===== src/rtl/intr_dispatcher_pkg.sv =====
// Shared constants for the interrupt dispatcher and its CP0 neighbours.
// Latency: n/a (constants only).
// Backpressure: n/a.
package intr_dispatcher_pkg;

  // Number of external IRQ lines; also the width of CP0 status[11:8].
  localparam int NUM_IRQ        = 4;
  localparam int IRQ_ID_W       = $clog2(NUM_IRQ);

  // Word-address width of the instruction memory (PC / EPC).
  localparam int IM_ADDR_BIT    = 12;

  // Handler vector layout, in words: line k lives at BASE + k*STRIDE.
  localparam int HANDLER_BASE   = 'h300;
  localparam int HANDLER_STRIDE = 'h40;

  // CP0 register numbers touched by interrupt entry and return.
  localparam logic [4:0] CP0_REG_STATUS = 5'd12;
  localparam logic [4:0] CP0_REG_CAUSE  = 5'd13;
  localparam logic [4:0] CP0_REG_EPC    = 5'd14;

endpackage


===== src/rtl/intr_dispatcher_if.sv =====
// Pipeline/CP0-facing bundle of the interrupt dispatcher.
// Latency: wires only; master drives the entry strobe, slave drives the gating inputs.
// Backpressure: take_ok is the only stall input; no valid/ready pairs.
interface intr_dispatcher_if
  import intr_dispatcher_pkg::*;
#(
  parameter int NUM_IRQ = intr_dispatcher_pkg::NUM_IRQ,
  parameter int ADDR_W  = intr_dispatcher_pkg::IM_ADDR_BIT
);

  // Gating from CP0 and the pipeline
  logic                intr_en;
  logic [NUM_IRQ-1:0]  intr_mask;
  logic                take_ok;
  logic [ADDR_W-1:0]   pc_cur;
  logic                is_eret;

  // Interrupt entry towards CP0 and the fetch stage
  logic                epc_w_en;
  logic [ADDR_W-1:0]   epc_w_data;
  logic                redirect;
  logic [ADDR_W-1:0]   redirect_addr;
  logic [IRQ_ID_W-1:0] irq_id;
  logic [NUM_IRQ-1:0]  pending;
  logic [NUM_IRQ-1:0]  in_service;

  // Dispatcher side
  modport master (
    input  intr_en, intr_mask, take_ok, pc_cur, is_eret,
    output epc_w_en, epc_w_data, redirect, redirect_addr, irq_id, pending, in_service
  );

  // CP0 / pipeline side
  modport slave (
    output intr_en, intr_mask, take_ok, pc_cur, is_eret,
    input  epc_w_en, epc_w_data, redirect, redirect_addr, irq_id, pending, in_service
  );

endinterface


===== src/rtl/intr_dispatcher_irq_sync_edge.sv =====
// Two-flop synchroniser for one async IRQ level plus a one-cycle rising-edge pulse.
// Latency: rise is high in the cycle after the second edge that sees the level high.
// Backpressure: none; the pulse is fire-and-forget and must be latched by the caller.
module intr_dispatcher_irq_sync_edge (
  input  logic clk,
  input  logic rst,
  input  logic irq_raw,
  output logic rise
);

  logic sync1;
  logic sync2;
  logic sync2_d;

  // Metastability chain plus one delayed copy for edge detection
  always_ff @(posedge clk) begin
    if (rst) begin
      sync1   <= 1'b0;
      sync2   <= 1'b0;
      sync2_d <= 1'b0;
    end else begin
      sync1   <= irq_raw;
      sync2   <= sync1;
      sync2_d <= sync2;
    end
  end

  assign rise = sync2 & ~sync2_d;

endmodule


===== src/rtl/intr_dispatcher.sv =====
// Interrupt-entry initiator: latches IRQ edges, picks the best allowed line, issues EPC write + redirect.
// Latency: raw rise to pending is 3 edges; entry strobe is combinational from pending/in_service.
// Backpressure: take_ok=0 or eret holds every request in pending indefinitely.
module intr_dispatcher
  import intr_dispatcher_pkg::*;
#(
  parameter int NUM_IRQ        = intr_dispatcher_pkg::NUM_IRQ,
  parameter int ADDR_W         = intr_dispatcher_pkg::IM_ADDR_BIT,
  parameter int HANDLER_BASE   = intr_dispatcher_pkg::HANDLER_BASE,
  parameter int HANDLER_STRIDE = intr_dispatcher_pkg::HANDLER_STRIDE
) (
  input  logic               clk,
  input  logic               rst,
  input  logic [NUM_IRQ-1:0] irq_raw,
  intr_dispatcher_if.master  bus
);

  logic [NUM_IRQ-1:0]  rise;
  logic [NUM_IRQ-1:0]  pending_q;
  logic [NUM_IRQ-1:0]  in_service_q;
  logic [NUM_IRQ-1:0]  higher_mask;
  logic [NUM_IRQ-1:0]  retire_oh;
  logic [NUM_IRQ-1:0]  eligible;
  logic [NUM_IRQ-1:0]  take_oh;
  logic [IRQ_ID_W-1:0] take_id;
  logic                take;

  for (genvar i = 0; i < NUM_IRQ; i++) begin : g_sync
    intr_dispatcher_irq_sync_edge u_sync (
      .clk     (clk),
      .rst     (rst),
      .irq_raw (irq_raw[i]),
      .rise    (rise[i])
    );
  end

  // Lines strictly above the active handler may nest; eret retires that handler
  always_comb begin : p_top
    logic seen;
    seen        = 1'b0;
    higher_mask = '0;
    retire_oh   = '0;
    for (int i = 0; i < NUM_IRQ; i++) begin
      retire_oh[i]   = in_service_q[i] & ~seen;
      higher_mask[i] = ~(seen | in_service_q[i]);
      seen           = seen | in_service_q[i];
    end
  end

  assign eligible = pending_q & bus.intr_mask & higher_mask;

  // Lowest index wins; id stays 0 when nothing is eligible
  always_comb begin
    take_id = '0;
    for (int i = NUM_IRQ - 1; i >= 0; i--) begin
      if (eligible[i]) begin
        take_id = IRQ_ID_W'(i);
      end
    end
  end

  // An eret retiring this cycle pushes any entry to the next cycle
  assign take    = bus.intr_en & (|eligible) & bus.take_ok & ~bus.is_eret;
  assign take_oh = take ? (NUM_IRQ'(1) << take_id) : '0;

  // Pending/in-service bookkeeping; a fresh edge beats the clear on the take edge
  always_ff @(posedge clk) begin
    if (rst) begin
      pending_q    <= '0;
      in_service_q <= '0;
    end else begin
      pending_q <= (pending_q & ~take_oh) | rise;
      if (take) begin
        in_service_q <= in_service_q | take_oh;
      end else if (bus.is_eret) begin
        in_service_q <= in_service_q & ~retire_oh;
      end
    end
  end

  assign bus.epc_w_en      = take;
  assign bus.redirect      = take;
  assign bus.epc_w_data    = take ? bus.pc_cur : '0;
  assign bus.irq_id        = take_id;
  assign bus.redirect_addr = ADDR_W'(HANDLER_BASE) + ADDR_W'(HANDLER_STRIDE) * ADDR_W'(take_id);
  assign bus.pending       = pending_q;
  assign bus.in_service    = in_service_q;

endmodule

===== src/flat_wrapper.sv =====
// flat-port wrapper written by rule: the top's interface ports become plain ports
module intr_dispatcher_flat import intr_dispatcher_pkg::*;
#(
  parameter int NUM_IRQ        = intr_dispatcher_pkg::NUM_IRQ,
  parameter int ADDR_W         = intr_dispatcher_pkg::IM_ADDR_BIT,
  parameter int HANDLER_BASE   = intr_dispatcher_pkg::HANDLER_BASE,
  parameter int HANDLER_STRIDE = intr_dispatcher_pkg::HANDLER_STRIDE
)
  (clk, rst, irq_raw, bus_intr_en, bus_intr_mask, bus_take_ok, bus_pc_cur, bus_is_eret, bus_epc_w_en, bus_epc_w_data, bus_redirect, bus_redirect_addr, bus_irq_id, bus_pending, bus_in_service);
  intr_dispatcher_if #(.NUM_IRQ(NUM_IRQ), .ADDR_W(ADDR_W)) bus_i ();
  input  logic clk;
  input  logic rst;
  input  logic [NUM_IRQ-1:0] irq_raw;
  input wire logic [$bits(bus_i.intr_en)-1:0] bus_intr_en;
  input wire logic [$bits(bus_i.intr_mask)-1:0] bus_intr_mask;
  input wire logic [$bits(bus_i.take_ok)-1:0] bus_take_ok;
  input wire logic [$bits(bus_i.pc_cur)-1:0] bus_pc_cur;
  input wire logic [$bits(bus_i.is_eret)-1:0] bus_is_eret;
  output wire logic [$bits(bus_i.epc_w_en)-1:0] bus_epc_w_en;
  output wire logic [$bits(bus_i.epc_w_data)-1:0] bus_epc_w_data;
  output wire logic [$bits(bus_i.redirect)-1:0] bus_redirect;
  output wire logic [$bits(bus_i.redirect_addr)-1:0] bus_redirect_addr;
  output wire logic [$bits(bus_i.irq_id)-1:0] bus_irq_id;
  output wire logic [$bits(bus_i.pending)-1:0] bus_pending;
  output wire logic [$bits(bus_i.in_service)-1:0] bus_in_service;
  assign bus_i.intr_en = bus_intr_en;
  assign bus_i.intr_mask = bus_intr_mask;
  assign bus_i.take_ok = bus_take_ok;
  assign bus_i.pc_cur = bus_pc_cur;
  assign bus_i.is_eret = bus_is_eret;
  assign bus_epc_w_en = bus_i.epc_w_en;
  assign bus_epc_w_data = bus_i.epc_w_data;
  assign bus_redirect = bus_i.redirect;
  assign bus_redirect_addr = bus_i.redirect_addr;
  assign bus_irq_id = bus_i.irq_id;
  assign bus_pending = bus_i.pending;
  assign bus_in_service = bus_i.in_service;
  intr_dispatcher #(.NUM_IRQ(NUM_IRQ), .ADDR_W(ADDR_W), .HANDLER_BASE(HANDLER_BASE), .HANDLER_STRIDE(HANDLER_STRIDE)) u_core (.clk(clk), .rst(rst), .irq_raw(irq_raw), .bus(bus_i));
endmodule

===== config.mk =====
export PLATFORM = asap7
export DESIGN_NAME = intr_dispatcher_flat
export DESIGN_NICKNAME = d
export VERILOG_FILES = /design/src/rtl/intr_dispatcher_pkg.sv /design/src/rtl/intr_dispatcher_if.sv /design/src/rtl/intr_dispatcher_irq_sync_edge.sv /design/src/rtl/intr_dispatcher.sv /design/src/flat_wrapper.sv
export SDC_FILE = /design/constraint.sdc
export NUM_CORES = 1
export LEC_CHECK = 0
export ABC_AREA = 1
export CORE_MARGIN = 1.2
export CORE_UTILIZATION = 55
export CORNER = BC
export CTS_CLUSTER_DIAMETER = 8
export DETAILED_ROUTE_END_ITERATION = 12
export DONT_BUFFER_PORTS = 1
export GPL_TIMING_DRIVEN = 0
export MAX_ROUTING_LAYER = M5
export PLACE_DENSITY = 0.76
export REMOVE_ABC_BUFFERS = 1
export SYNTH_ARGS = -nofsm -noshare
export SYNTH_HDL_FRONTEND = slang
export SYNTH_SLANG_ARGS = --single-unit

===== constraint.sdc =====
# times in ps, capacitances in fF
create_clock -name clk -period 170 [get_ports clk]
set_input_delay 25.5 -clock clk [delete_from_list [all_inputs] [get_ports clk]]
set_output_delay 25.5 -clock clk [all_outputs]
set_load 0.5 [all_outputs]

After elaboration in Yosys (flattened, before gate mapping)

Cells that the tools add are included.

Flip-flop bits (word level): 20
Latch bits: 0
RAM bits: 0
Memory bits (read-only): 0
Input bits: 25
Output and inout port bits: 36
Word-level logic and storage cells: 56
Memories kept: 0

Add/sub/neg operators: 1
Multipliers: 0
Divide/modulo/power cells: 0
Magnitude comparators: 0
Equality and inequality tests: 0
Shift operators: 1
Mux-type cells: 8
Bitwise operators: 30
Reductions and logical operators: 2

Operators by type and width:

| cell                    | number |
|---|---|
| $and A4 B4 Y4           | 4 |
| $mux W12                | 1 |
| $mux W4                 | 3 |
| $add A10 B8 Y11 const A | 1 |
| $and A1 B1 Y1           | 10 |
| $not A1 Y1              | 9 |
| $mux W2                 | 4 |
| $not A4 Y4              | 2 |
| $or A4 B4 Y4            | 2 |
| $reduce_or A4 Y1        | 1 |
| $shl A1 B2 Y4 const A   | 1 |
| $or A1 B1 Y1            | 3 |
| $reduce_bool A2 Y1      | 1 |

Depth between registers and ports, before layout

Gate-level depths: netlist (run 1).

Depth after elaboration: 14
Gate-level depth with buffers: 9
Mapped depth without buffers: 8

Hierarchy

From an unflattened synthesis (run 1), not the netlist that was laid out.

Cells, all modules: 137
Area, all modules: 16.650 um^2

Modules (own cells, without submodules):

| module                        | times used | cells an instance | area each (um^2) | sequential area each (um^2) |
|---|---|---|---|---|
| intr_dispatcher               | 1          | 101               | 11.402           | 2.333 |
| intr_dispatcher_irq_sync_edge | 4          | 9                 | 1.312            | 0.875 |

Least setup slack after synthesis (run 1)

OpenSTA, ideal clock, no wires.

Kind: register to output
Start point: register u_core.in_service_q[1], in the netlist u_core.bus.in_service[1]
End point: output port bus_epc_w_data[10]
Data arrival time: 151.3 ps
Data required time: 144.5 ps
Slack: -6.8 ps
Stages on the path, launching flop included: 7
Path buffers: 1
Cell sequence: DFFHQNx1 > NAND3x1 > AOI21x1 > OAI21x1 > INVx3 > BUFx12f > AND2x4

Longest elaborated chain between the ends: 10
Elaborated cells on any way between the ends: 12
Classes of those cells: mux: 1; bitwise: 10; reduce/logical: 1

Ends and longest elaborated chain:

| element                        | line                                         | source |
|---|---|---|
| start, declared                | intr_dispatcher.sv:20                        | `logic [NUM_IRQ-1:0] in_service_q;` |
| start signal, assigned         | intr_dispatcher.sv:74                        | `in_service_q <= in_service_q \| take_oh;` |
| start signal, assigned         | intr_dispatcher.sv:76                        | `in_service_q <= in_service_q & ~retire_oh;` |
| $or A1 B1 Y1 (*)               | intr_dispatcher.sv:45, intr_dispatcher.sv:46 |  |
| $or A1 B1 Y1                   | intr_dispatcher.sv:45, intr_dispatcher.sv:46 |  |
| $or A1 B1 Y1                   | intr_dispatcher.sv:45                        | `higher_mask[i] = ~(seen \| in_service_q[i]);` |
| $not A1 Y1                     | intr_dispatcher.sv:45                        |  |
| $and A4 B4 Y4 (*)              | intr_dispatcher.sv:50                        | `assign eligible = pending_q & bus.intr_mask & higher_mask;` |
| $reduce_or A4 Y1 (*)           | intr_dispatcher.sv:63                        | `assign take = bus.intr_en & (\|eligible) & bus.take_ok & ~bus.is_eret;` |
| $and A1 B1 Y1 (*) (3 in a row) | intr_dispatcher.sv:63                        |  |
| via bus_epc_w_en               | flat_wrapper.sv:19                           | `output wire logic [$bits(bus_i.epc_w_en)-1:0] bus_epc_w_en;` |
| $mux W12 (*)                   | intr_dispatcher.sv:83                        | `assign bus.epc_w_data = take ? bus.pc_cur : '0;` |
| end, declared                  | flat_wrapper.sv:20                           | `output wire logic [$bits(bus_i.epc_w_data)-1:0] bus_epc_w_data;` |

Mark *: on every way through the listed nets, which the timed path passes. The rest lies on a longest branch.

Final worst setup path (run 1)

Start point: register u_core.in_service_q[0], in the netlist u_core.bus.in_service[0]
End point: output port bus_epc_w_data[9]

Longest elaborated chain between the ends: 10
Elaborated cells on any way between the ends: 13
Classes of those cells: mux: 1; bitwise: 11; reduce/logical: 1

Ends and longest elaborated chain:

| element                        | line |
|---|---|
| $or A1 B1 Y1 (2 in a row)      | intr_dispatcher.sv:45, intr_dispatcher.sv:46 |
| $or A1 B1 Y1                   | intr_dispatcher.sv:45 |
| $not A1 Y1                     | intr_dispatcher.sv:45 |
| $and A4 B4 Y4 (*)              | intr_dispatcher.sv:50 |
| $reduce_or A4 Y1 (*)           | intr_dispatcher.sv:63 |
| $and A1 B1 Y1 (*) (3 in a row) | intr_dispatcher.sv:63 |
| $mux W12 (*)                   | intr_dispatcher.sv:83 |

Every way passes the cells marked *; elsewhere a longest branch is shown, timed or not.

==> metrics, run 1 <==
root buffer cell BUFx2; Yosys reg bits 20; largest net degree at the start of global routing 16; TritonCTS Sinks 20; via count 976; slew margin rel. 80.2%; Tcrit/Tclk final 128%; DR vias/cell 5.30; Pint 244 uW; max cap viols 0; Placement Cell Area 16.0 um2; first-pass GRT wire length 463 um; Worst Hold Class input pin to flip-flop; sequential share of power 56.4%; share of cells above drive strength 1 45.9%; combinational share of power 15.2%; cell area after layout 19.7 um2; switching fraction of total power 26.3%; post-detail-place hpwl 223 um; DR WL/cell 1.57 um; DRC violations left 0; failing checks negative setup slack; most frequent cells in the layout 18 x DFFHQNx1, 14 x NOR2x1, 13 x AND2x4, 13 x BUFx2; Critical Path Source Type flip-flop; Die Ht 7.81 um; # rows 19; leakage power 14.0 nW; total gr overflow 0; TritonCTS clock tree done; power per cell area 16,800 nW/um2; most common cell after layout, fill and taps aside DFFHQNx1; yosys warns 1; CTS Buffer Depth 2; sequential area share after synthesis 36.2%; H-Tree Depth 1; Area Overhead vs Synth 22.3%; Fmax 4.59 GHz; number of antenna diodes 0; Port Buf Inserts 0; final setup fails 22; final net count 172; # IOs 61; Power Total 331 uW; Syn Area/Cell 0.130 um2; Period minus WS final 218 ps; Die W 7.81 um; CP Max Fanout 5; Clk Latency, worst-skew pair 34 ps; top cells by area, synth DFFHQNx1 36%, AND2x4 8.1%, NOR2x1 7.6%, BUFx2 6.8%, NAND2x1 5.4%; Post-synth ARST share 0%; gpl congestion 0.472; WP data arrival 192 ps; min setup slack post-route -47.7 ps; part of the power in the clock network 28.4%; top cell type by total area after synthesis DFFHQNx1; Peak VDD IR 7.85 mV; setup_tns -797 ps; Fin. Hold Viols 0; final WL 288 um; RSZ-0062 raised after global routing yes; Slew @ Worst Pin 63.5 ps; drt first pass iters 2; R2R setup slack -21 ps; Initial DRC Count 18; CP Capture Type primary output; gr usage total 7.83%; top_reg_cell synth DFFHQNx1; Core Area 27.4 um2; vias in the first global route 1,071; CTS clk-pin slew, worst paths 25 ps; number of CTS-inserted buffers 3; Netlist cell types 26; Starting Density 58.7%; post-synth top area share 36.2%; WHS 2.25 ps; Setup Skew 2.24 ps; status finished with violations; Critical Path RT 145 ps; Cells after Synth 124; Final ANT Viol Nets 0; NetSw 87.0 uW; Cell Area, Synth 16.1 um2; Die ar. 61.0 um2; Setup CP Type flip-flop to primary output; final-layout fill cell count 144; Final Slew Violations 0; pre-CTS WS -26.5 ps
-- final cells by class --
class / instances / area [um2] / share of cell area [%]
sequential: 20 / 5.86 / 29.8
timing repair inverter: 2 / 0.102 / 0.518
multi-input combinational: 68 / 8.59 / 43.6
tie: 10 / 0.437 / 2.22
inverter: 16 / 0.846 / 4.29
tap: 38 / 1.11 / 5.63
clock buffer: 4 / 0.335 / 1.70
timing repair buffer: 26 / 2.42 / 12.3
-- power groups by stage --
stage	clock, mW	sequential (mW)	combinational, mW
after floorplan	0	0.193	0.0286
after global placement	0	0.193	0.0304
after detailed placement	0	0.193	0.0310
after CTS	0.0945	0.187	0.0484
after global routing	0.0993	0.187	0.0532
final	0.0939	0.187	0.0503
-- layer usage --
| layer | up-vias | wire length, um | global-route usage (%) |
|---|---|---|---|
| M4 | 44 | 39 | 3.31 |
| M2 | 466 | 82 | 9.94 |
| M7 | - | 0 | - |
| M5 | 0 | 41 | 3.32 |
| M6 | 0 | 0 | - |
| M3 | 72 | 124 | 12.9 |
| M1 | 394 | - | - |
-- registers in the layout, summed over array words and instances (netlist names) --
| name | flops |
|---|---|
| u_core.g_sync.u_sync.sync2_d | 4 |
| u_core.bus.in_service | 4 |
| u_core.g_sync.u_sync.sync2 | 4 |
| u_core.g_sync.u_sync.sync1 | 4 |
| u_core.bus.pending | 4 |
-- cell families after synthesis --
| family | synth area share, % |
|---|---|
| and+or+nand+nor | 38.0 |
| AOI/OAI and AO/OA | 10.4 |
| other | 0.543 |
| DFF | 36.2 |
| buffers and inverters | 14.8 |
-- repair_timing --
item	CTS	global route
pin swaps	16	11
endpoints found under the hold margin	20	1
gates cloned	2	0
setup endpoints to repair	20	26
setup buffers	12	7
hold buffers	9	1
resized for setup	17	7
-- Yosys cell counts, types with 2 or more instances --
cell,n
AND2x2,8
AND2x4,9
AND3x1,2
AO21x1,2
AOI21x1,5
BUFx2,15
DFFHQNx1,20
INVx1,10
INVx2,5
NAND2x1,10
NAND2x2,3
NAND3x1,5
NOR2x1,14
OAI21x1,4
-- worst max-delay path, stage by stage (launching register included) --
cell,delay (ps)
DFFHQNx2,55
BUFx6f,18
NAND3x2,10
AOI21x1,12
OAI21x1,23
INVx2,18
AND2x4,18
-- per-stage QoR --
stage          utilization (%)  std cells
6_report                  71.8        184
2_1_floorplan                -        114
5_1_grt                   71.8        184
4_1_cts                   69.6        179
3_5_place_dp              58.3        152
3_3_place_gp              58.3        152
-- worst paths after layout --
kind | startpoint | cells after the start | endpoint
max | u_core.bus.in_service[0] | 6 | bus_epc_w_data[9]
min reg2reg | u_core.g_sync[0].u_sync.sync1 | 1 | u_core.g_sync[0].u_sync.sync2
max reg2reg | u_core.bus.in_service[0] | 10 | u_core.bus.in_service[2]
min | rst | 2 | u_core.g_sync[2].u_sync.sync1
(Power assumes the default switching activity.)
==> inputs of run 2 (changes only) <==
- CORE_UTILIZATION: 55 -> 58
- clock period: 170 -> 266 ps (I/O delays scaled with it)
==> metrics, run 2 (synthesis gave the netlist of run 1 again) <==
TritonCTS Sinks 20; CP Capture Type primary output; final net count 147; Worst Hold Class input pin to flip-flop; Tcrit/Tclk final 92.8%; most common cell after layout, fill and taps aside DFFHQNx1; total gr overflow 0; cell count after placement 150; CTS Buffer Depth 2; sequential share of power 63.4%; first-pass GRT wire length 401 um; # rows 18; WP data arrival 207 ps; max cap viols 0; CTS clk-pin slew, worst paths 22 ps; number of CTS-inserted buffers 3; NetSw 47.3 uW; most frequent cells in the layout 20 x DFFHQNx1, 14 x NOR2x1, 10 x INVx1, 10 x NAND2x1, 9 x AND2x4; setup_tns 0 ps; Fmax 4.05 GHz; # IOs 61; Power Total 188 uW; status completed; WHS 1.98 ps; Die W 7.67 um; switching fraction of total power 25.1%; Period minus WS final 247 ps; min setup slack post-route 19.2 ps; share of cells above drive strength 1 28.3%; DR WL/cell 1.60 um; drt first pass iters 3; post-route insts no fill 156; Pint 141 uW; Fin. Hold Viols 0; Initial DRC Count 11; Starting Density 63.9%; slew margin rel. 81.1%; number of antenna diodes 0; DR vias/cell 5.49; gr usage total 6.92%; Final ANT Viol Nets 0; via count 857; final WL 250 um; Post-CTS Hold Buffers 2; Port Buf Inserts 0; Area Overhead vs Synth 1.54%; Global Route M4 Usage 2.68%; pre-CTS WS 56.8 ps; root buffer cell BUFx2; Critical Path Source Type flip-flop; power per cell area 11,500 nW/um2; Post-CTS Setup Bufs 0; DRC violations left 0; H-Tree Depth 1; vias in the first global route 922; Setup Skew 2.90 ps; Final Slew Violations 0; CTS resizes 0; Die ar. 58.8 um2; Die Ht 7.67 um; RSZ-0062 raised after global routing no; Core Area 25.2 um2; largest net degree at the start of global routing 15; Setup CP Type flip-flop to primary output; Peak VDD IR 4.79 mV; TritonCTS clock tree done; Slew @ Worst Pin 60.3 ps; final-layout fill cell count 146; final setup fails 0; part of the power in the clock network 25.1%; post-detail-place hpwl 217 um; Clk Latency, worst-skew pair 33 ps; leakage power 9.71 nW; gpl congestion 0.501; Critical Path RT 226 ps; combinational share of power 11.5%; CP Max Fanout 14; grt peak-use layer M3; grt M2 use 9.84%; M3 GRT Util 10.2%
## run 2: critical path, cell delays in order, from the launching register on
cell,delay [ps]
DFFHQNx1,62
NAND3x1,29
AOI21x1,19
OAI21x1,20
INVx3,20
AND2x2,21
## run 2: power groups by stage
stage               clock, mW  combinational, mW  sequential [mW]
detailed placement          0             0.0197            0.124
finish                 0.0471             0.0217            0.119
CTS                    0.0484             0.0213            0.119
floorplan                   0             0.0183            0.123
global placement            0             0.0195            0.124
global route           0.0513             0.0233            0.119
## run 2: path summary, 6_finish.rpt
kind | from | to | slack (ps) | cells after the start
setup / recovery | u_core.bus.in_service[0] | bus_epc_w_data[1] | 19 | 5
hold / removal | rst | u_core.bus.in_service[1] | 2 | 1
setup reg to reg | u_core.bus.in_service[0] | u_core.bus.in_service[3] | 95 | 6
hold reg to reg | u_core.g_sync[0].u_sync.sync2 | u_core.g_sync[0].u_sync.sync2_d | 32 | 1
## run 2: area by class of cell
cell class	count	area [um2]	area share, %
multi-input combinational	68	7.80	47.7
sequential	20	5.83	35.7
tap	36	1.05	6.42
inverter	16	0.802	4.90
tie	10	0.437	2.67
clock buffer	3	0.219	1.34
timing repair buffer	3	0.219	1.34
## run 2: per-stage QoR
step	utilization [%]	cell area, um2
5_1_grt	64.9	16.4
3_3_place_gp	63.2	15.9
4_1_cts	64.6	16.3
3_5_place_dp	63.2	15.9
6_report	64.9	16.4
2_1_floorplan	-	14.9
## run 2: per-layer routing
layer | routed length, um | share of wire [%] | vias to the layer above
M7 | 0 | 0 | -
M6 | 0 | 0 | 0
M5 | 39 | 16 | 0
M4 | 25 | 10 | 46
M3 | 104 | 42 | 71
M2 | 80 | 32 | 395
M1 | - | - | 345
==> inputs of run 3 (changes only) <==
- BUFFER_PORTS_ARGS: not set -> -buffer_cell BUFx2_ASAP7_75t_R
- CORE_UTILIZATION: 58 -> 51
- DONT_BUFFER_PORTS: 1 -> not set
- PLACE_DENSITY: 0.76 -> 0.86
==> metrics, run 3 (synthesis gave the netlist of run 1 again) <==
Peak VDD IR 4.06 mV; Die Ht 8.02 um; cell area after layout 19.9 um2; via count 1,062; status completed; slew margin rel. 80.4%; share of cells above drive strength 1 49.1%; TritonCTS clock tree done; total gr overflow 0; Starting Density 53.6%; Setup CP Type flip-flop to primary output; Critical Path Start u_core.bus.in_service[0]; max cap viols 0; Setup Skew 2.55 ps; Critical Path RT 226 ps; first-pass GRT wire length 497 um; Core Area 30.0 um2; CTS clk-pin slew, worst paths 24 ps; Fmax 3.91 GHz; Critical Path Source Type flip-flop; final net count 194; CP Max Fanout 14; Fin. Hold Viols 0; Post-CTS Setup Bufs 0; Power Total 203 uW; number of CTS-inserted buffers 3; Period minus WS final 255 ps; final setup fails 0; routed length on M2 121 um; final-layout fill cell count 165; drt first pass iters 2; Initial DRC Count 20; CP Capture Type primary output; WHS 15.6 ps; most common cell after layout, fill and taps aside BUFx2; top layer in use M5; post-detail-place hpwl 269 um; TritonCTS Sinks 20; WP data arrival 216 ps; fin util 66.3%; largest net degree at the start of global routing 17; routed wl M3 128 um; Placement Cell Area 19.7 um2; Tcrit/Tclk final 96.0%; root buffer cell BUFx2; Port Buf Inserts 50; final WL 299 um; leakage power 12.3 nW; DR WL/cell 1.44 um; Die ar. 64.3 um2; DR vias/cell 5.13; Clk Latency, worst-skew pair 33 ps; gpl congestion 0.519; CTS Buffer Depth 2; M4 routed WL 29 um; number of antenna diodes 0; Slew @ Worst Pin 62.6 ps; DRC violations left 0; critical hold path startpoint irq_raw[2]; Worst Hold Class input pin to flip-flop; H-Tree Depth 1; Area Overhead vs Synth 23.6%; gr usage total 7.62%; power per cell area 10,200 nW/um2; Final ANT Viol Nets 0; # IOs 61; Die W 8.02 um; r2r startpoint u_core.bus.in_service[0]; setup_tns 0 ps; RSZ-0062 raised after global routing no; vias in the first global route 1,122; Final Slew Violations 0; most frequent cells in the layout 53 x BUFx2, 19 x DFFHQNx1, 14 x NOR2x1; # rows 20
==> run 3: final timing paths <==
kind | to | slack (ps) | cells past startpoint
hold / removal | u_core.g_sync[2].u_sync.sync1 | 16 | 2
hold reg to reg | u_core.bus.pending[0] | 34 | 1
setup reg to reg | u_core.bus.in_service[2] | 102 | 6
setup / recovery | bus_epc_w_data[0] | 11 | 6
==> run 3: cell type report <==
| cell class | count | area (um2) | area share, % |
|---|---|---|---|
| Sequential cell | 20 | 5.85 | 29.4 |
| Tap cell | 40 | 1.17 | 5.86 |
| Timing Repair Buffer | 50 | 3.65 | 18.3 |
| Clock buffer | 3 | 0.219 | 1.10 |
| Multi-Input combinational cell | 68 | 7.80 | 39.2 |
| Tie cell | 10 | 0.437 | 2.20 |
| Inverter | 16 | 0.802 | 4.03 |
==> run 3: layer usage <==
metal | GRT usage (%) | vias to the layer above
M5 | 2.60 | 0
M7 | - | -
M1 | - | 439
M4 | 2.67 | 23
M3 | 11.1 | 72
M6 | - | 0
M2 | 12.3 | 528
==> run 3: power by group <==
part	switching, mW	internal, mW
Combinational	0.0183	0.0170
Sequential	0.00247	0.117
Clock	0.0329	0.0155
==> run 3: metrics by stage <==
step	std cells	setup WS, ps
after detailed placement	204	44.1
after floorplan	114	68.8
after global placement	204	46.7
after CTS	207	4.17
after global routing	207	0.420
final	207	10.6
==> run 3: timing repair <==
item	CTS	global route
gates resized for setup	0	1
setup endpoints to repair	0	12
hold buffers	0	0
==> run 3: critical path: stages, from the launching register on <==
cell and delay (ps):
DFFHQNx2 60, NAND3x1 25, AOI21x1 19, OAI21x1 20, INVx3 20, AND2x2 22
BUFx2 13
